This run uses the ASAP7 PDK with modified .lib files. The gates' delay, capacitance and power values were changed, so the results differ from those of the original ASAP7. The other PDK files (.lef, .gds, wire RC) are unchanged.

### config.mk
export PLATFORM = asap7
export DESIGN_NAME = imem_boot_loader
export DESIGN_NICKNAME = d
export VERILOG_FILES = /design/src/rtl/imem_boot_loader.sv
export SDC_FILE = /design/constraint.sdc
export NUM_CORES = 1
export LEC_CHECK = 0
export BC_NLDM_LIB_FILES = /design/modified/asap7sc7p5t_AO_RVT_FF_nldm_211120.lib /design/modified/asap7sc7p5t_INVBUF_RVT_FF_nldm_220122.lib /design/modified/asap7sc7p5t_OA_RVT_FF_nldm_211120.lib /design/modified/asap7sc7p5t_SIMPLE_RVT_FF_nldm_211120.lib /design/modified/asap7sc7p5t_SEQ_RVT_FF_nldm_220123.lib
export BUFFER_PORTS_ARGS = -buffer_cell BUFx2_ASAP7_75t_R
export CAP_MARGIN = 15
export CORE_MARGIN = 1
export CORE_UTILIZATION = 30
export CORNER = BC
export DETAILED_ROUTE_END_ITERATION = 8
export GPL_ROUTABILITY_DRIVEN = 0
export PLACE_DENSITY = 0.56
export SLEW_MARGIN = 20
export SYNTH_ARGS = -nofsm -noshare
export SYNTH_HDL_FRONTEND = slang
export SYNTH_SLANG_ARGS = --single-unit
### constraint.sdc
# times in ps, capacitances in fF
create_clock -name clk -period 150 [get_ports clk]
set_input_delay 15 -clock clk [delete_from_list [all_inputs] [get_ports clk]]
set_output_delay 15 -clock clk [all_outputs]
set_load 0.5 [all_outputs]
### src/rtl/imem_boot_loader.sv
// Boot loader: receives a framed, checksummed byte stream and writes little-endian
// 32-bit words into instruction memory, holding the core in reset until verified.
module imem_boot_loader #(
    parameter int          ADDR_W    = 9,
    parameter logic [7:0]  SYNC_BYTE = 8'hA5
) (
    input  logic              clk,
    input  logic              rst,
    input  logic [7:0]        in_data,
    input  logic              in_valid,
    output logic              in_ready,
    output logic              mem_we,
    output logic [ADDR_W-1:0] mem_addr,
    output logic [31:0]       mem_wdata,
    output logic              core_rst,
    output logic              done,
    output logic              error
);

    localparam logic [2:0] S_IDLE   = 3'd0;
    localparam logic [2:0] S_LEN_LO = 3'd1;
    localparam logic [2:0] S_LEN_HI = 3'd2;
    localparam logic [2:0] S_DATA   = 3'd3;
    localparam logic [2:0] S_CSUM   = 3'd4;
    localparam logic [2:0] S_DONE   = 3'd5;
    localparam logic [2:0] S_ERROR  = 3'd6;

    localparam logic [15:0] MAX_N = 16'(1 << ADDR_W);

    logic [2:0]        state_q, state_d;
    logic [7:0]        len_lo_q, len_lo_d;
    logic [ADDR_W:0]   n_q, n_d;
    logic [ADDR_W:0]   cnt_q, cnt_d;
    logic [1:0]        bidx_q, bidx_d;
    logic [23:0]       asm_q, asm_d;
    logic [7:0]        csum_q, csum_d;
    logic              we_q, we_d;
    logic [ADDR_W-1:0] addr_q, addr_d;
    logic [31:0]       wdata_q, wdata_d;

    logic              xfer;
    logic [15:0]       len_full;
    logic [ADDR_W:0]   cnt_inc;

    assign in_ready  = (state_q != S_DONE);
    assign core_rst  = (state_q != S_DONE);
    assign done      = (state_q == S_DONE);
    assign error     = (state_q == S_ERROR);
    assign mem_we    = we_q;
    assign mem_addr  = addr_q;
    assign mem_wdata = wdata_q;

    assign xfer     = in_valid && in_ready;
    assign len_full = {in_data, len_lo_q};
    assign cnt_inc  = cnt_q + 1'b1;

    always_comb begin
        state_d  = state_q;
        len_lo_d = len_lo_q;
        n_d      = n_q;
        cnt_d    = cnt_q;
        bidx_d   = bidx_q;
        asm_d    = asm_q;
        csum_d   = csum_q;
        we_d     = 1'b0;
        addr_d   = addr_q;
        wdata_d  = wdata_q;
        if (xfer) begin
            case (state_q)
                S_IDLE, S_ERROR: begin
                    if (in_data == SYNC_BYTE) state_d = S_LEN_LO;
                end
                S_LEN_LO: begin
                    len_lo_d = in_data;
                    state_d  = S_LEN_HI;
                end
                S_LEN_HI: begin
                    if (len_full > MAX_N) begin
                        state_d = S_ERROR;
                    end else begin
                        n_d     = len_full[ADDR_W:0];
                        cnt_d   = '0;
                        bidx_d  = '0;
                        csum_d  = '0;
                        state_d = (len_full == 16'd0) ? S_CSUM : S_DATA;
                    end
                end
                S_DATA: begin
                    csum_d = csum_q ^ in_data;
                    bidx_d = bidx_q + 2'd1;
                    case (bidx_q)
                        2'd0: asm_d[7:0]   = in_data;
                        2'd1: asm_d[15:8]  = in_data;
                        2'd2: asm_d[23:16] = in_data;
                        default: begin
                            // 4th byte completes the word; write is issued without stalling the stream
                            we_d    = 1'b1;
                            addr_d  = cnt_q[ADDR_W-1:0];
                            wdata_d = {in_data, asm_q};
                            cnt_d   = cnt_inc;
                            if (cnt_inc == n_q) state_d = S_CSUM;
                        end
                    endcase
                end
                S_CSUM: begin
                    state_d = (in_data == csum_q) ? S_DONE : S_ERROR;
                end
                S_DONE: begin
                    state_d = S_DONE;
                end
                default: begin
                    state_d = S_IDLE;
                end
            endcase
        end
    end

    always_ff @(posedge clk or negedge rst) begin
        if (!rst) begin
            state_q  <= S_IDLE;
            len_lo_q <= '0;
            n_q      <= '0;
            cnt_q    <= '0;
            bidx_q   <= '0;
            asm_q    <= '0;
            csum_q   <= '0;
            we_q     <= 1'b0;
            addr_q   <= '0;
            wdata_q  <= '0;
        end else begin
            state_q  <= state_d;
            len_lo_q <= len_lo_d;
            n_q      <= n_d;
            cnt_q    <= cnt_d;
            bidx_q   <= bidx_d;
            asm_q    <= asm_d;
            csum_q   <= csum_d;
            we_q     <= we_d;
            addr_q   <= addr_d;
            wdata_q  <= wdata_d;
        end
    end

endmodule

### asap7_excerpts/config.mk
# Some lines of asap7/config.mk
# A value set with ?= is a default, which the design's own settings replace.
export DONT_USE_CELLS          = *x1p*_ASAP7* *xp*_ASAP7*
export DONT_USE_CELLS          += SDF* ICG*
export IO_PLACER_H             ?= M4
export IO_PLACER_V             ?= M5
export MIN_ROUTING_LAYER       ?= M2
export MIN_CLK_ROUTING_LAYER   ?= M4
export MAX_ROUTING_LAYER       ?= M7
### asap7_excerpts/tech.lef
# Some lines of asap7/lef/asap7_tech_1x_201209.lef
LAYER M1
  TYPE ROUTING ;
  DIRECTION VERTICAL ;
  PITCH 0.036 ;
  WIDTH 0.018 ;
END M1
LAYER M2
  TYPE ROUTING ;
  DIRECTION HORIZONTAL ;
  WIDTH 0.018 ;
  PITCH 0.045 0.036 ;
END M2
LAYER M3
  TYPE ROUTING ;
  DIRECTION VERTICAL ;
  PITCH 0.036 ;
  WIDTH 0.018 ;
END M3
LAYER M4
  TYPE ROUTING ;
  DIRECTION HORIZONTAL ;
  PITCH 0.048 ;
  WIDTH 0.024 ;
END M4
LAYER M5
  TYPE ROUTING ;
  DIRECTION VERTICAL ;
  PITCH 0.048 ;
  WIDTH 0.024 ;
END M5
LAYER M6
  TYPE ROUTING ;
  DIRECTION HORIZONTAL ;
  PITCH 0.064 ;
  WIDTH 0.032 ;
END M6
LAYER M7
  TYPE ROUTING ;
  DIRECTION VERTICAL ;
  PITCH 0.064 ;
  WIDTH 0.032 ;
  TYPE ROUTING ;
  DIRECTION VERTICAL ;
END M7
# Some lines of asap7/lef/asap7sc7p5t_28_R_1x_220121a.lef
SITE asap7sc7p5t
  CLASS CORE ;
  SIZE 0.054 BY 0.270 ;
END asap7sc7p5t
### asap7_excerpts/setRC.tcl
# Some lines of asap7/setRC.tcl
# kohm/um and fF/um, for estimates until the routed wires are extracted.
set_layer_rc -layer M2 -resistance 4.62311E-02 -capacitance 1.84542E-01
set_layer_rc -layer M3 -resistance 3.63251E-02 -capacitance 1.53955E-01
set_layer_rc -layer M4 -resistance 2.03083E-02 -capacitance 1.89434E-01
set_layer_rc -layer M5 -resistance 1.93005E-02 -capacitance 1.71593E-01
set_layer_rc -layer M6 -resistance 1.18619E-02 -capacitance 1.76146E-01
set_layer_rc -layer M7 -resistance 1.25311E-02 -capacitance 1.47030E-01
set_wire_rc -signal -resistance 3.23151E-02 -capacitance 1.73323E-01
set_wire_rc -clock -resistance 5.13971E-02 -capacitance 1.44549E-01
### asap7_excerpts/modified/cells.lib
/* modified .lib (not the original values) */
/* An excerpt, not the whole library; the values are the modified ones that the flow read. It holds,
   for a selection of cell families, the type with the most total area after synthesis of the first
   run. It also covers part of the worst setup path after layout of the first run. Delay tables are
   given for some arcs of that path, cut to the rows and columns near its slews and loads. Where
   several tables fit an arc's edges, the slowest sets its delay; tables that set no delay on this
   path are left out. Further tables are examples, with their first few index points only. Units and
   nominal conditions, the same in each file, are given once. Everything else is left out. */
/* /design/modified/asap7sc7p5t_AO_RVT_FF_nldm_211120.lib (modified) */
library (asap7sc7p5t_AO_RVT_FF_nldm_211120) {
  delay_model : table_lookup;
  capacitive_load_unit (1,ff);
  leakage_power_unit : "1pW";
  time_unit : "1ps";
  voltage_unit : "1V";
  input_threshold_pct_fall : 50;
  input_threshold_pct_rise : 50;
  nom_voltage : 0.77;
  output_threshold_pct_fall : 50;
  output_threshold_pct_rise : 50;
  slew_lower_threshold_pct_fall : 10;
  slew_lower_threshold_pct_rise : 10;
  slew_upper_threshold_pct_fall : 90;
  slew_upper_threshold_pct_rise : 90;
  lu_table_template (delay_template_7x7_x1) {
    variable_1 : input_net_transition;
    variable_2 : total_output_net_capacitance;
  }
  cell (AO21x1_ASAP7_75t_R) {
    area : 0.08748;
    leakage_power () {
      value : 101.699;
    }
    pin (Y) {
      direction : output;
      function : "(A1 * A2) + (B)";
      max_capacitance : 46.08;
      timing () {
        related_pin : "A1";
        timing_sense : positive_unate;
        timing_type : combinational;
        cell_rise (delay_template_7x7_x1) {
          index_1 ("5, 10");
          index_2 ("0.72, 1.44");
          values ( \
            "6.39886, 7.57931", \
            "6.85448, 8.03686" \
          );
        }
      }
    }
    pin (A1) {
      direction : input;
      capacitance : 0.620008;
      rise_capacitance : 0.620008;
      fall_capacitance : 0.611597;
    }
    pin (A2) {
      direction : input;
      capacitance : 0.634173;
      rise_capacitance : 0.634173;
      fall_capacitance : 0.634001;
    }
    pin (B) {
      direction : input;
      capacitance : 0.634463;
      rise_capacitance : 0.626818;
      fall_capacitance : 0.634463;
    }
  }
}
/* /design/modified/asap7sc7p5t_INVBUF_RVT_FF_nldm_220122.lib (modified) */
library (asap7sc7p5t_INVBUF_RVT_FF_nldm_211120) {
  lu_table_template (delay_template_7x7_x1) {
    variable_1 : input_net_transition;
    variable_2 : total_output_net_capacitance;
  }
  cell (BUFx2_ASAP7_75t_R) {
    area : 0.0729;
    leakage_power () {
      value : 185.264;
    }
    pin (Y) {
      direction : output;
      function : "A";
      max_capacitance : 92.16;
      timing () {
        related_pin : "A";
        timing_sense : positive_unate;
        timing_type : combinational;
        cell_rise (delay_template_7x7_x1) {
          index_1 ("5, 10");
          index_2 ("1.44, 2.88, 5.76");
          values ( \
            "10.7797, 12.7225, 16.1674", \
            "12.075, 14.0128, 17.4598" \
          );
        }
      }
    }
    pin (A) {
      direction : input;
      capacitance : 0.4097;
      rise_capacitance : 0.4097;
      fall_capacitance : 0.409461;
    }
  }
  cell (INVx1_ASAP7_75t_R) {
    area : 0.04374;
    leakage_power () {
      value : 69.4725;
    }
    pin (Y) {
      direction : output;
      function : "!A";
      max_capacitance : 46.08;
      timing () {
        related_pin : "A";
        timing_sense : negative_unate;
        timing_type : combinational;
        cell_rise (delay_template_7x7_x1) {
          index_1 ("5, 10, 20, 40");
          index_2 ("5.76, 11.52, 23.04");
          values ( \
            "10.7293, 19.4944, 37.0097", \
            "11.7089, 20.4563, 37.9211", \
            "13.7332, 22.4528, 39.8769", \
            "17.753, 26.6108, 44.1045" \
          );
        }
      }
    }
    pin (A) {
      direction : input;
      capacitance : 0.642693;
      rise_capacitance : 0.642657;
      fall_capacitance : 0.642693;
    }
  }
}
/* /design/modified/asap7sc7p5t_OA_RVT_FF_nldm_211120.lib (modified) */
library (asap7sc7p5t_OA_RVT_FF_nldm_211120) {
  lu_table_template (delay_template_7x7_x1) {
    variable_1 : input_net_transition;
    variable_2 : total_output_net_capacitance;
  }
  power_lut_template (power_template_7x7_x1) {
    variable_1 : input_transition_time;
    variable_2 : total_output_net_capacitance;
  }
  cell (OA21x2_ASAP7_75t_R) {
    area : 0.10206;
    leakage_power () {
      value : 181.141;
    }
    pin (Y) {
      direction : output;
      function : "(A1 * B) + (A2 * B)";
      max_capacitance : 92.16;
      timing () {
        related_pin : "B";
        timing_sense : positive_unate;
        timing_type : combinational;
        when : "(A1 * !A2)";
        cell_rise (delay_template_7x7_x1) {
          index_1 ("10, 20, 40");
          index_2 ("1.44, 2.88");
          values ( \
            "9.08351, 10.4346", \
            "10.0337, 11.383", \
            "11.5079, 12.8923" \
          );
        }
      }
      internal_power () {
        related_pin : "B";
        when : "(!A1 * A2)";
        rise_power (power_template_7x7_x1) {
          index_1 ("5, 10");
          index_2 ("1.44, 2.88");
          values ( \
            "0.194568, 0.203572", \
            "0.189281, 0.197688" \
          );
        }
      }
    }
    pin (A1) {
      direction : input;
      capacitance : 0.636908;
      rise_capacitance : 0.628424;
      fall_capacitance : 0.636908;
    }
    pin (A2) {
      direction : input;
      capacitance : 0.667945;
      rise_capacitance : 0.667945;
      fall_capacitance : 0.667874;
    }
    pin (B) {
      direction : input;
      capacitance : 0.655411;
      rise_capacitance : 0.655411;
      fall_capacitance : 0.64813;
    }
  }
}
/* /design/modified/asap7sc7p5t_SIMPLE_RVT_FF_nldm_211120.lib (modified) */
library (asap7sc7p5t_SIMPLE_RVT_FF_nldm_250407) {
  lu_table_template (delay_template_7x7) {
    variable_1 : input_net_transition;
    variable_2 : total_output_net_capacitance;
  }
  power_lut_template (power_template_7x7) {
    variable_1 : input_transition_time;
    variable_2 : total_output_net_capacitance;
  }
  cell (AND3x1_ASAP7_75t_R) {
    area : 0.08748;
    cell_leakage_power : 132.189;
    leakage_power () {
      value : 132.189;
    }
    pin (Y) {
      direction : output;
      function : "(A * B * C)";
      max_capacitance : 46.08;
    }
    pin (A) {
      direction : input;
      capacitance : 0.666388;
      rise_capacitance : 0.66547;
      fall_capacitance : 0.666388;
    }
    pin (B) {
      direction : input;
      capacitance : 0.624696;
      rise_capacitance : 0.624696;
      fall_capacitance : 0.613302;
    }
    pin (C) {
      direction : input;
      capacitance : 0.658325;
      rise_capacitance : 0.658325;
      fall_capacitance : 0.646148;
    }
  }
  cell (AND3x2_ASAP7_75t_R) {
    area : 0.10206;
    pin (Y) {
      direction : output;
      function : "(A * B * C)";
      max_capacitance : 92.16;
      timing () {
        related_pin : "C";
        timing_sense : positive_unate;
        timing_type : combinational;
        cell_rise (delay_template_7x7) {
          index_1 ("10, 20, 40");
          index_2 ("1.44, 2.88, 5.76");
          values ( \
            "11.4249, 12.9765, 15.5532", \
            "12.1021, 13.6544, 16.2267", \
            "13.1686, 14.7509, 17.3684" \
          );
        }
      }
    }
    pin (A) {
      direction : input;
      capacitance : 0.667209;
      rise_capacitance : 0.66633;
      fall_capacitance : 0.667209;
    }
    pin (B) {
      direction : input;
      capacitance : 0.624582;
      rise_capacitance : 0.624582;
      fall_capacitance : 0.613377;
    }
    pin (C) {
      direction : input;
      capacitance : 0.658428;
      rise_capacitance : 0.658428;
      fall_capacitance : 0.64635;
    }
  }
  cell (NAND2x1_ASAP7_75t_R) {
    area : 0.08748;
    cell_leakage_power : 127.06;
    leakage_power () {
      value : 127.06;
    }
    pin (Y) {
      direction : output;
      function : "(!A) + (!B)";
      max_capacitance : 46.08;
      timing () {
        related_pin : "B";
        timing_sense : negative_unate;
        timing_type : combinational;
        cell_rise (delay_template_7x7) {
          index_1 ("20, 40, 80");
          index_2 ("0.72, 1.44");
          values ( \
            "8.53927, 10.914", \
            "11.3302, 14.4415", \
            "15.5122, 19.6088" \
          );
        }
      }
      internal_power () {
        related_pin : "B";
        rise_power (power_template_7x7) {
          index_1 ("5, 10, 20");
          index_2 ("0.72, 1.44, 2.88");
          values ( \
            "0.266762, 0.291657, 0.314435", \
            "0.243302, 0.264902, 0.290024", \
            "0.235009, 0.24793, 0.265265" \
          );
        }
      }
    }
    pin (A) {
      direction : input;
      capacitance : 1.03582;
      rise_capacitance : 1.03582;
      fall_capacitance : 1.0035;
    }
    pin (B) {
      direction : input;
      capacitance : 1.03733;
      rise_capacitance : 1.03578;
      fall_capacitance : 1.03733;
    }
  }
  cell (NOR2x1_ASAP7_75t_R) {
    area : 0.08748;
    cell_leakage_power : 54.13;
    leakage_power () {
      value : 54.13;
    }
    pin (Y) {
      direction : output;
      function : "(!A * !B)";
      max_capacitance : 46.08;
      timing () {
        related_pin : "A";
        timing_sense : negative_unate;
        timing_type : combinational;
        cell_rise (delay_template_7x7) {
          index_1 ("5, 10, 20");
          index_2 ("0.72, 1.44, 2.88");
          values ( \
            "3.43221, 4.3878, 6.2568", \
            "4.04871, 5.0348, 6.91315", \
            "4.84297, 6.01865, 8.1058" \
          );
        }
      }
    }
    pin (A) {
      direction : input;
      capacitance : 0.729925;
      rise_capacitance : 0.705343;
      fall_capacitance : 0.729925;
    }
    pin (B) {
      direction : input;
      capacitance : 0.739807;
      rise_capacitance : 0.739807;
      fall_capacitance : 0.738494;
    }
  }
  cell (OR2x2_ASAP7_75t_R) {
    area : 0.08748;
    cell_leakage_power : 163.402;
    leakage_power () {
      value : 163.402;
    }
    pin (Y) {
      direction : output;
      function : "(A) + (B)";
      max_capacitance : 92.16;
    }
    pin (A) {
      direction : input;
      capacitance : 0.597084;
      rise_capacitance : 0.583971;
      fall_capacitance : 0.597084;
    }
    pin (B) {
      direction : input;
      capacitance : 0.594924;
      rise_capacitance : 0.594924;
      fall_capacitance : 0.59433;
    }
  }
  cell (OR3x1_ASAP7_75t_R) {
    area : 0.08748;
    pin (Y) {
      direction : output;
      function : "(A) + (B) + (C)";
      max_capacitance : 46.08;
      timing () {
        related_pin : "C";
        timing_sense : positive_unate;
        timing_type : combinational;
        cell_fall (delay_template_7x7) {
          index_1 ("5, 10, 20");
          index_2 ("5.76, 11.52, 23.04");
          values ( \
            "20.0338, 28.0999, 43.8681", \
            "20.5575, 28.626, 44.3944", \
            "21.5601, 29.6363, 45.3924" \
          );
        }
      }
    }
    pin (A) {
      direction : input;
      capacitance : 0.679843;
      rise_capacitance : 0.679843;
      fall_capacitance : 0.678566;
    }
    pin (B) {
      direction : input;
      capacitance : 0.637714;
      rise_capacitance : 0.625518;
      fall_capacitance : 0.637714;
    }
    pin (C) {
      direction : input;
      capacitance : 0.672119;
      rise_capacitance : 0.65849;
      fall_capacitance : 0.672119;
    }
  }
  cell (TIEHIx1_ASAP7_75t_R) {
    area : 0.04374;
    cell_leakage_power : 1.66915;
    leakage_power () {
      value : 1.66915;
    }
    pin (H) {
      direction : output;
      function : "1";
    }
  }
  cell (XNOR2x2_ASAP7_75t_R) {
    area : 0.16038;
    cell_leakage_power : 186.782;
    leakage_power () {
      value : 186.782;
    }
    pin (Y) {
      direction : output;
      function : "(A * B) + (!A * !B)";
      max_capacitance : 92.16;
      timing () {
        related_pin : "A";
        timing_sense : non_unate;
        timing_type : combinational;
        cell_rise (delay_template_7x7) {
          index_1 ("5, 10");
          index_2 ("1.44, 2.88");
          values ( \
            "11.4044, 12.6515", \
            "12.0399, 13.2899" \
          );
        }
      }
    }
    pin (A) {
      direction : input;
      capacitance : 0.790035;
      rise_capacitance : 0.785356;
      fall_capacitance : 0.790035;
    }
    pin (B) {
      direction : input;
      capacitance : 0.740468;
      rise_capacitance : 0.740468;
      fall_capacitance : 0.670298;
    }
  }
}
/* /design/modified/asap7sc7p5t_SEQ_RVT_FF_nldm_220123.lib (modified) */
library (asap7sc7p5t_SEQ_RVT_FF_nldm_220123) {
  lu_table_template (delay_template_7x7) {
    variable_1 : input_net_transition;
    variable_2 : total_output_net_capacitance;
  }
  power_lut_template (passive_power_template_7x1) {
    variable_1 : input_transition_time;
  }
  cell (DFFASRHQNx1_ASAP7_75t_R) {
    area : 0.37908;
    leakage_power () {
      value : 303.167;
    }
    pin (QN) {
      direction : output;
      function : "IQN";
      max_capacitance : 46.08;
      timing () {
        related_pin : "CLK";
        timing_sense : non_unate;
        timing_type : rising_edge;
        cell_fall (delay_template_7x7) {
          index_1 ("10, 20");
          index_2 ("2.88, 5.76");
          values ( \
            "23.6643, 28.3832", \
            "25.0386, 29.7577" \
          );
        }
      }
    }
    pin (CLK) {
      direction : input;
      capacitance : 0.337112;
      rise_capacitance : 0.337112;
      fall_capacitance : 0.336982;
      internal_power () {
        when : "(!D * !RESETN * !SETN * !QN)";
        rise_power (passive_power_template_7x1) {
          index_1 ("5, 10");
          values ( \
            "0.2007, 0.197796" \
          );
        }
      }
    }
    pin (D) {
      direction : input;
      capacitance : 0.417697;
      rise_capacitance : 0.417697;
      fall_capacitance : 0.415742;
    }
    pin (RESETN) {
      direction : input;
      capacitance : 0.537949;
      rise_capacitance : 0.537949;
      fall_capacitance : 0.536203;
    }
    pin (SETN) {
      direction : input;
      capacitance : 0.780188;
      rise_capacitance : 0.778614;
      fall_capacitance : 0.780188;
    }
    ff (IQN,IQNN) {
      clear : "!SETN";
      clocked_on : "CLK";
      next_state : "!D";
      preset : "!RESETN";
    }
  }
}
The following results are with the modified .lib, not the original.
## Use of the excerpt's cells after synthesis of the first run

Instances and area:

| library cell | count | area of all instances (µm²) |
|---|---|---|
| DFFASRHQNx1 | 107 | 40.562 |
| OA21x2 | 58 | 5.919 |
| NAND2x1 | 60 | 5.249 |
| AO21x1 | 45 | 3.937 |
| INVx1 | 60 | 2.624 |
| NOR2x1 | 30 | 2.624 |
| BUFx2 | 28 | 2.041 |
| XNOR2x2 | 12 | 1.925 |
| AND3x1 | 21 | 1.837 |
| OR2x2 | 8 | 0.700 |
| OR3x1 | 7 | 0.612 |
| AND3x2 | 1 | 0.102 |
| TIEHIx1 | 1 | 0.044 |
| types not in the excerpt (25) | 93 | 11.722 |
| total | 531 | 79.898 |

## Cell delays on the worst setup path of the routed design of the first run

Extracted parasitics: loads include the wires, and delays are computed at the effective capacitance, not at the whole load.

| launch | value |
|---|---|
| kind | reg2reg |
| clock arrival at the launching flip-flop | 39.1 ps |

Arc by arc:

| library cell | timing arc | edges | input wire delay (ps) | input transition (ps) | fanout | load capacitance (fF) | arc delay (ps) | output arrival (ps) |
|---|---|---|---|---|---|---|---|---|
| DFFASRHQNx1 | CLK to QN | rise to fall | 0.0 | 17.1 | 6 | 4.91 | 27.7 | 66.8 |
| INVx1 | A to Y | fall to rise | 0.2 | 19.2 | 9 | 7.33 | 15.4 | 82.4 |
| AND3x2 | C to Y | rise to rise | 1.2 | 28.4 | 5 | 5.68 | 16.4 | 100.1 |
| NAND2x2 | B to Y | rise to fall | 0.6 | 12.8 | 2 | 1.26 | 5.5 | 106.1 |
| OR3x1 | C to Y | fall to fall | 0.1 | 7.5 | 16 | 15.84 | 30.5 | 136.6 |
| NAND2x1 | B to Y | fall to rise | 6.3 | 56.7 | 1 | 0.91 | 14.0 | 156.9 |
| OA21x2 | B to Y | rise to rise | 0.1 | 15.4 | 1 | 0.45 | 8.7 | 165.7 |

| end of the path | value |
|---|---|
| arrival time | 165.7 ps |
| data required time | 181.7 ps |
| setup slack | 16.0 ps |

The following results are with the modified .lib, not the original.
==> results.cfg, run 1 <==
[detailed_routing]
wl_mm = 1.54
drt-initial-drc-count = 81
num_vias = 5158
final_antenna_net_count = 0
wl_per_cell_um = 1.88
drcViolationCount = 0
drtPass1Iterations = 4
avgViaCountPerCell = 6.32

[power]
p_leak_uw = 0.0774
vdd_drop_max_mv = 8.48
powerDensity_nw_per_um2 = 32000

[timing]
final-hold-violation-count = 0
min_period_ps = 134
fmax_mhz = 7460
drv_slew = 0
setup_viol = 0
setup_ws_ps = 16.0
slew_headroom_pct = 63.3
finalSetupTns_ps = 0
rsz0062_at_grt = false
hold_slack_ps = 3.39
finalCritPeriodShare_pct = 89.3
worstMarginPinSlew_ps = 117
finClkSkew_ps = 2.68

[critical_path]
crit_arrival_ps = 166
cpPeakStageDelay_ps = 30
r2r_slack_ps = 16
cp_cell_sequence = INVx1 > AND3x2 > NAND2x2 > OR3x1 > NAND2x1 > OA21x2
cp_max_fo = 16
end_kind = flip-flop
critPathSlowestCell = OR3x1
r2r_cells = 6
reg2reg_from = state_q[1]$_DFFE_PN0P_
crit_required_ps = 182
startpoint_type = flip-flop
reg2reg_to = asm_q[2]$_DFFE_PN0P_
critPathKind = flip-flop to flip-flop

[clock_tree]
cts_sinks = 107
clk_pin_slew_ps = 17
numCtsBuffers = 9
cts_tree = done
clock_latency_ps = 39
htreeDepth = 3
clock_tree.buffer_depth = 2
root_buffer = BUFx4
cts_setup_buffers = 0

[global_routing]
grt.overflow.total = 0
grt_pass1_wl_mm = 2.45
grt.total_usage_pct = 5.64
grt_pass1_vias = 4589
grt_max_degree = 108

[outcome]
status = complete, no violations

[placed_design]
numPortBuffers = 56
dp_hpwl_mm = 1.06
preCtsSetupSlack_ps = 20.8

[min_path]
min_path_cells = 3
hold_start = in_valid
holdPathEnd = cnt_q[0]$_DFFE_PN0P_
hold_path.class = input port to flip-flop

[yosys]
yosys.area.top_type = DFFASRHQNx1
ys_warn_count = 1
synthTopCellsByArea = DFFASRHQNx1 51%, OA21x2 7.4%, NAND2x1 6.6%, AO21x1 4.9%, INVx1 3.3%
synth-seq-cells = 107
synth.avg_cell_area_um2 = 0.150
syn_inst = 531
ys_types = 38
synth_seq_area_share_pct = 50.8
synth_top_area_share_pct = 50.8
netlist_area_um2 = 79.9

[floorplanning]
start_util_pct = 30.3
dieArea_um2 = 336
die_y_um = 18.3
coreArea_um2 = 263
io_pins = 57
rows = 60
die_x_um = 18.3

[final_layout]
areaGrowthSynthToFinish_pct = 17.0
seqCellArea_um2 = 40.6
nNetsFinal = 702
drive_gt1_share_pct = 29.2
multi_input_area_um2 = 33.0
fill_cells = 1293
antenna_cells = 0

[flow_run]
maxCapViolations = 0
==> sequential cells by signal, summed over array words and instances (netlist names) <==
name       flops
mem_wdata     32
asm_q         24
cnt_q         10
n_q           10
mem_addr       9
csum_q         8
len_lo_q       8
state_q        3
bidx_q         2
mem_we         1
==> cell usage after synthesis (all sizes together) <==
master	number
AND2	9
AND3	22
AND4	7
AND5	7
AO21	45
AO22	2
AO32	4
AOI21	8
AOI211	1
AOI22	2
BUF	40
DFFASRHQN	107
INV	61
NAND2	61
NAND3	2
NOR2	30
NOR3	2
OA21	58
OA211	2
OA31	1
OAI21	12
OAI22	7
OR2	8
OR3	9
OR4	4
TIEHI	1
XNOR2	12
XOR2	7
==> cells in the final DEF (no fill, tap or decap), types with 6 or more instances in the layout <==
master,count
AND3x1,21
BUFx2,67
AND2x2,9
OAI21x1,12
OAI22x1,7
DFFASRHQNx1,107
NAND2x1,60
BUFx3,13
AND4x1,7
OA21x2,58
TIEHIx1,107
AOI21x1,8
INVx1,60
XOR2x2,7
AO21x1,45
NOR2x1,30
OR3x1,7
XNOR2x2,12
OR2x2,8
BUFx4,9
AND5x1,6
==> power by group <==
part,total [uW],switching [uW],leakage [uW],internal [uW]
registers,1200,286,0.0196,910
logic,1230,594,0.0529,640
clock network,560,302,0.00490,258
==> area by class of cell <==
class / count / area share [%]
Sequential cell: 107 / 43.4
Multi-Input combinational cell: 322 / 35.3
Timing Repair Buffer: 83 / 6.91
Tie cell: 107 / 5.01
Tap cell: 120 / 3.74
Inverter: 61 / 2.87
Clock buffer: 12 / 2.39
Clock inverter: 4 / 0.359
==> timing repair <==
action                                 in CTS  in global routing
endpoints found under the hold margin      24                  2
hold buffers                                9                  2
gates resized for setup                     0                  0
==> per-stage QoR <==
step,instances,power (uW),utilization (%),cell area (um^2)
2_1_floorplan,637,2220,-,84.5
3_3_place_gp,789,2440,34.2,90.1
3_5_place_dp,789,2450,34.2,90.1
4_1_cts,814,3010,35.4,93.3
5_1_grt,816,3140,35.5,93.4
6_report,816,2990,35.5,93.4
==> kinds of logic after synthesis <==
logic type / synth area share (%)
AOI/OAI and AO/OA: 18.6
xor gates and xnor gates: 3.81
buffers and inverters: 7.88
DFF: 50.8
other: 0.0547
and+or+nand+nor: 18.9
==> critical path: cells and delay by family, from the launching register on <==
family	cells	cell delay, ps
compound gates	1	9
buf+inv	1	15
flops	1	28
simple gates	4	66
==> worst max path at each step <==
stage / startpoint / end / slack, ps / cells past startpoint
2_1_floorplan: state_q[1]$_DFFE_PN0P_ / asm_q[5]$_DFFE_PN0P_ / 19 / 9
3_3_place_gp: cnt_q[3]$_DFFE_PN0P_ / state_q[2]$_DFFE_PN0P_ / 22 / 6
3_5_place_dp: cnt_q[3]$_DFFE_PN0P_ / state_q[2]$_DFFE_PN0P_ / 21 / 6
4_1_cts: state_q[1]$_DFFE_PN0P_ / asm_q[2]$_DFFE_PN0P_ / 18 / 6
5_1_grt: state_q[1]$_DFFE_PN0P_ / asm_q[0]$_DFFE_PN0P_ / 11 / 6
6_report: state_q[1]$_DFFE_PN0P_ / asm_q[2]$_DFFE_PN0P_ / 16 / 6
==> routing by layer <==
metal  vias up  GRT usage (%)  wire, um
M5           0           1.66        34
M4          40           1.17        99
M3         211           10.1       705
M7           -              0         0
M1        1950              -         -
M6           0              0         0
M2        2957           14.9       698
(Power assumes the default switching activity.)
==> inputs of run 2 (changes only) <==
--- a/config.mk
+++ b/config.mk
@@ -8,6 +8,7 @@
 export BC_NLDM_LIB_FILES = /design/modified/asap7sc7p5t_AO_RVT_FF_nldm_211120.lib /design/modified/asap7sc7p5t_INVBUF_RVT_FF_nldm_220122.lib /design/modified/asap7sc7p5t_OA_RVT_FF_nldm_211120.lib /design/modified/asap7sc7p5t_SIMPLE_RVT_FF_nldm_211120.lib /design/modified/asap7sc7p5t_SEQ_RVT_FF_nldm_220123.lib
 export BUFFER_PORTS_ARGS = -buffer_cell BUFx2_ASAP7_75t_R
 export CAP_MARGIN = 15
+export CORE_ASPECT_RATIO = 2
 export CORE_MARGIN = 1
 export CORE_UTILIZATION = 30
 export CORNER = BC
The following results are with the modified .lib, not the original.
==> run 2 against run 1 <==
Register-to-register slack better by 4 ps. Power up 2.2%. Critical path type unchanged. Non-clock buffer count unchanged. Largest cell class unchanged. Clock skew up 0.12 ps. Via count down 0.62%.
==> results.cfg, run 2 (synthesis gave the netlist of run 1 again) <==
[timing]
finalCritPeriodShare_pct = 86.9
setup_ws_ps = 19.6
drv_slew = 0
rsz0062_at_grt = false
finClkSkew_ps = 2.81
slew_headroom_pct = 71.9
setup_viol = 0
min_period_ps = 130
hold_slack_ps = 2.54
finalSetupTns_ps = 0
final-hold-violation-count = 0
worstMarginPinSlew_ps = 90.1
fmax_mhz = 7670

[placed_design]
numPortBuffers = 56
preCtsSetupSlack_ps = 18.5
dp_hpwl_mm = 1.21
place_inst = 844

[detailed_routing]
final_antenna_net_count = 0
num_vias = 5126
drtPass1Iterations = 3
wl_mm = 1.62
wl_per_cell_um = 1.87
drcViolationCount = 0
avgViaCountPerCell = 5.93
drt-initial-drc-count = 103

[outcome]
status = complete, no violations

[critical_path]
cp_max_fo = 13
cpPeakStageDelay_ps = 29
critPathKind = flip-flop to flip-flop
end_kind = flip-flop
crit_arrival_ps = 157
critPathSlowestCell = OR4x2
startpoint_type = flip-flop
cp_cell_sequence = OR4x2 > NAND3x1 > AND5x1 > AND5x2 > AND4x1 > OA21x2
crit_required_ps = 177

[floorplanning]
start_util_pct = 30.3
die_y_um = 25.1
io_pins = 57
dieArea_um2 = 340
die_x_um = 13.5
rows = 85
coreArea_um2 = 264

[clock_tree]
clock_tree.buffer_depth = 2
numCtsBuffers = 9
cts_setup_buffers = 0
root_buffer = BUFx8
cts_tree = done
clk_pin_slew_ps = 11
clock_latency_ps = 34
htreeDepth = 3
cts_sinks = 107

[global_routing]
grt_pass1_vias = 4747
grt.overflow.total = 0
grt.total_usage_pct = 6.12
grt_pass1_wl_mm = 2.54
grt_max_degree = 36

[final_layout]
largest_reg_flops = 32
layout_common_cells = 107 x DFFASRHQNx1, 107 x TIEHIx1, 62 x BUFx2, 60 x INVx1, 60 x NAND2x1
final_util_pct = 36.2
areaGrowthSynthToFinish_pct = 19.6
antenna_cells = 0
nNetsFinal = 702
drive_gt1_share_pct = 29.1
layout.cells.non_filler = 865

[power]
powerDensity_nw_per_um2 = 32000
p_leak_uw = 0.0789
vdd_drop_max_mv = 6.95

[min_path]
hold_path.class = input port to flip-flop

[flow_run]
maxCapViolations = 0
run 2: cell types whose count changed in the layout (fill, tap and decap cells not counted), moves of 2 or more:
cell,previous run,this run
BUFx12,0,2
BUFx8,0,9
BUFx2,67,62
BUFx4,9,0
BUFx3,13,17
run 2: timing repair:
action / CTS / global route
hold buffers: 5 / 1
gates resized for setup: 0 / 0
hold endpoints to repair: 6 / 1
run 2: worst paths after layout:
path	start	to	slack [ps]	depth (start not counted)
max	cnt_q[3]$_DFFE_PN0P_	state_q[2]$_DFFE_PN0P_	20	6
min	in_data[2]	len_lo_q[2]$_DFFE_PN0P_	3	2
max reg2reg	cnt_q[3]$_DFFE_PN0P_	state_q[2]$_DFFE_PN0P_	20	6
min reg2reg	mem_addr[7]$_DFFE_PN0P_	mem_addr[7]$_DFFE_PN0P_	18	1
max in group asynchronous	rst	asm_q[9]$_DFFE_PN0P_	104	2
min in group asynchronous	rst	asm_q[0]$_DFFE_PN0P_	5	1
run 2: stage by stage:
stage	total power (uW)	instance area [um^2]
global route	3200	95.5
finish	3060	95.5
floorplan	2220	84.5
global placement	2460	92.0
CTS	3080	95.5
detailed placement	2460	92.0
run 2: per-layer routing:
layer / vias to the layer above / routed length, um / share of wire [%] / track usage (%)
M1: 1949 / - / - / -
M2: 2944 / 599 / 37 / 12.5
M3: 196 / 886 / 55 / 13.4
M4: 37 / 86 / 5.3 / 1.49
M5: 0 / 48 / 3.0 / 2.41
M6: 0 / 0 / 0 / 0
M7: - / 0 / 0 / 0
run 2: where the power goes:
| part | switching [uW] | internal, uW |
|---|---|---|
| sequential | 293 | 914 |
| clock | 285 | 324 |
| combinational | 601 | 641 |
| total | 1180 | 1880 |
run 2: worst max-delay path, delay by kind of cell (launching register included):
| family | cells | cell delay (ps) |
|---|---|---|
| flops | 1 | 26 |
| compound gates | 1 | 8 |
| simple gates | 5 | 88 |
run 2: final cells by class:
class / count / area, um^2
fillers: 1304 / 168
flip-flops and latches: 107 / 40.6
multi-input cells: 322 / 33.0
repair buffers: 83 / 6.59
well taps: 170 / 4.96
tie cells: 107 / 4.68
clock buffers: 13 / 2.92
inverters: 61 / 2.68
clock inverters: 2 / 0.146
==> inputs of run 3 (changes only) <==
--- a/config.mk
+++ b/config.mk
@@ -14,7 +14,9 @@
 export CORNER = BC
 export DETAILED_ROUTE_END_ITERATION = 8
 export GPL_ROUTABILITY_DRIVEN = 0
+export MAX_ROUTING_LAYER = M5
 export PLACE_DENSITY = 0.56
+export SETUP_SLACK_MARGIN = 50.0
 export SLEW_MARGIN = 20
 export SYNTH_ARGS = -nofsm -noshare
 export SYNTH_HDL_FRONTEND = slang
The following results are with the modified .lib, not the original.
==> run 3 against run 2 <==
Sequential cell count stayed put. Wire length increased by 14%. Die area stayed put. Clock power fell by 8.7%. Via count rose by 9.7%. Non-clock buffer count increased by 65. Largest cell class unchanged.
==> results.cfg, run 3 (synthesis gave the netlist of run 1 again) <==
[floorplanning]
dieArea_um2 = 340
die_x_um = 13.5
die_y_um = 25.1
start_util_pct = 30.3
coreArea_um2 = 264
rows = 85
io_pins = 57

[final_layout]
layout.cells.non_filler = 938
fill_cells = 1311
nNetsFinal = 775
drive_gt1_share_pct = 41.1
areaGrowthSynthToFinish_pct = 35.2
antenna_cells = 0
layout_common_cells = 107 x DFFASRHQNx1, 107 x TIEHIx1, 60 x BUFx2, 58 x OA21x2, 57 x INVx1
largest_reg_flops = 32

[power]
vdd_drop_max_mv = 7.51
p_leak_uw = 0.116
powerDensity_nw_per_um2 = 30600

[timing]
final-hold-violation-count = 0
finalSetupTns_ps = 0
finClkSkew_ps = 2.29
drv_slew = 0
worstMarginPinSlew_ps = 71.8
fmax_mhz = 8570
setup_ws_ps = 33.3
setup_viol = 0
min_period_ps = 117
slew_headroom_pct = 77.6
rsz0062_at_grt = true
finalCritPeriodShare_pct = 77.8

[global_routing]
grt_pass1_wl_mm = 2.72
grt_max_degree = 71
grt.overflow.total = 0
grt_pass1_vias = 5072
grt.total_usage_pct = 8.54

[placed_design]
dp_hpwl_mm = 1.15
preCtsSetupSlack_ps = 27.2
numPortBuffers = 56
place_inst = 845

[outcome]
status = complete, no violations

[detailed_routing]
drcViolationCount = 0
drtPass1Iterations = 2
avgViaCountPerCell = 5.99
num_vias = 5622
dr_wl_m4_um = 115
wl_m3_mm = 1.01
wl_per_cell_um = 1.97
final_antenna_net_count = 0
wl_mm = 1.85
wl_m2_um = 678
drt-initial-drc-count = 164

[critical_path]
cp_max_fo = 4
crit_arrival_ps = 142
end_kind = flip-flop
critPathKind = flip-flop to flip-flop
startpoint_type = flip-flop
crit_required_ps = 176

[clock_tree]
cts_tree = done
clock_latency_ps = 34
cts_sinks = 107
root_buffer = BUFx8
numCtsBuffers = 9
clock_tree.buffer_depth = 2
htreeDepth = 3
clk_pin_slew_ps = 11

[flow_run]
maxCapViolations = 0

[min_path]
hold_path.class = input port to flip-flop
[run 3: stage by stage]
| step | util (%) | area, um^2 | power (uW) | hold slack [ps] |
|---|---|---|---|---|
| detailed placement | 35.2 | 92.9 | 2490 | 18.5 |
| global placement | 35.2 | 92.9 | 2480 | 18.3 |
| floorplan | - | 87.1 | 2260 | 6.72 |
| CTS | 39.2 | 104 | 3230 | 7.23 |
| global route | 40.9 | 108 | 3450 | 7.23 |
| finish | 40.9 | 108 | 3310 | 8.88 |
[run 3: final cells by class]
class | count | area, um^2 | share of cell area [%]
flip-flops and latches | 107 | 40.6 | 37.6
clock buffers | 13 | 2.55 | 2.36
multi-input cells | 327 | 36.4 | 33.7
repair buffers | 148 | 15.6 | 14.4
inverters | 61 | 2.83 | 2.62
tie cells | 107 | 4.68 | 4.33
repair inverters | 3 | 0.335 | 0.310
clock inverters | 2 | 0.117 | 0.108
well taps | 170 | 4.96 | 4.59
[run 3: where the power goes]
group	leakage (uW)	switching, uW	internal, uW
Sequential	0.0196	318	914
Combinational	0.0912	727	793
Clock	0.00509	281	274
[run 3: worst paths after layout]
check / start / end / slack (ps) / cells after the start
setup / recovery: cnt_q[2]$_DFFE_PN0P_ / state_q[2]$_DFFE_PN0P_ / 33 / 7
hold / removal: in_data[7] / len_lo_q[7]$_DFFE_PN0P_ / 9 / 3
setup reg to reg: cnt_q[2]$_DFFE_PN0P_ / state_q[2]$_DFFE_PN0P_ / 33 / 7
hold reg to reg: mem_addr[7]$_DFFE_PN0P_ / mem_addr[7]$_DFFE_PN0P_ / 18 / 1
max in group asynchronous: rst / csum_q[1]$_DFFE_PN0P_ / 117 / 3
min in group asynchronous: rst / mem_wdata[0]$_DFFE_PN0P_ / 9 / 3
[run 3: critical path, cell delays in order (launching register included)]
cell,delay [ps]
DFFASRHQNx1,24
BUFx3,12
OR3x1,13
XNOR2x2,11
AND5x1,15
AND5x2,15
AND4x1,11
OA21x2,7
[run 3: routing by layer]
metal | global-route usage, % | up-vias | part of all wire [%]
M1 | - | 2105 | -
M2 | 14.1 | 3249 | 37
M3 | 14.6 | 232 | 55
M4 | 1.23 | 36 | 6.2
M5 | 1.65 | 0 | 2.4
M6 | - | 0 | 0
M7 | - | - | 0
[run 3: what timing repair did]
item	in CTS	in global routing
cloned	7	6
setup endpoints to repair	86	99
resized for setup	66	45
hold buffers	7	0
setup buffers	44	14
hold endpoints to repair	20	0
pin swaps	18	18
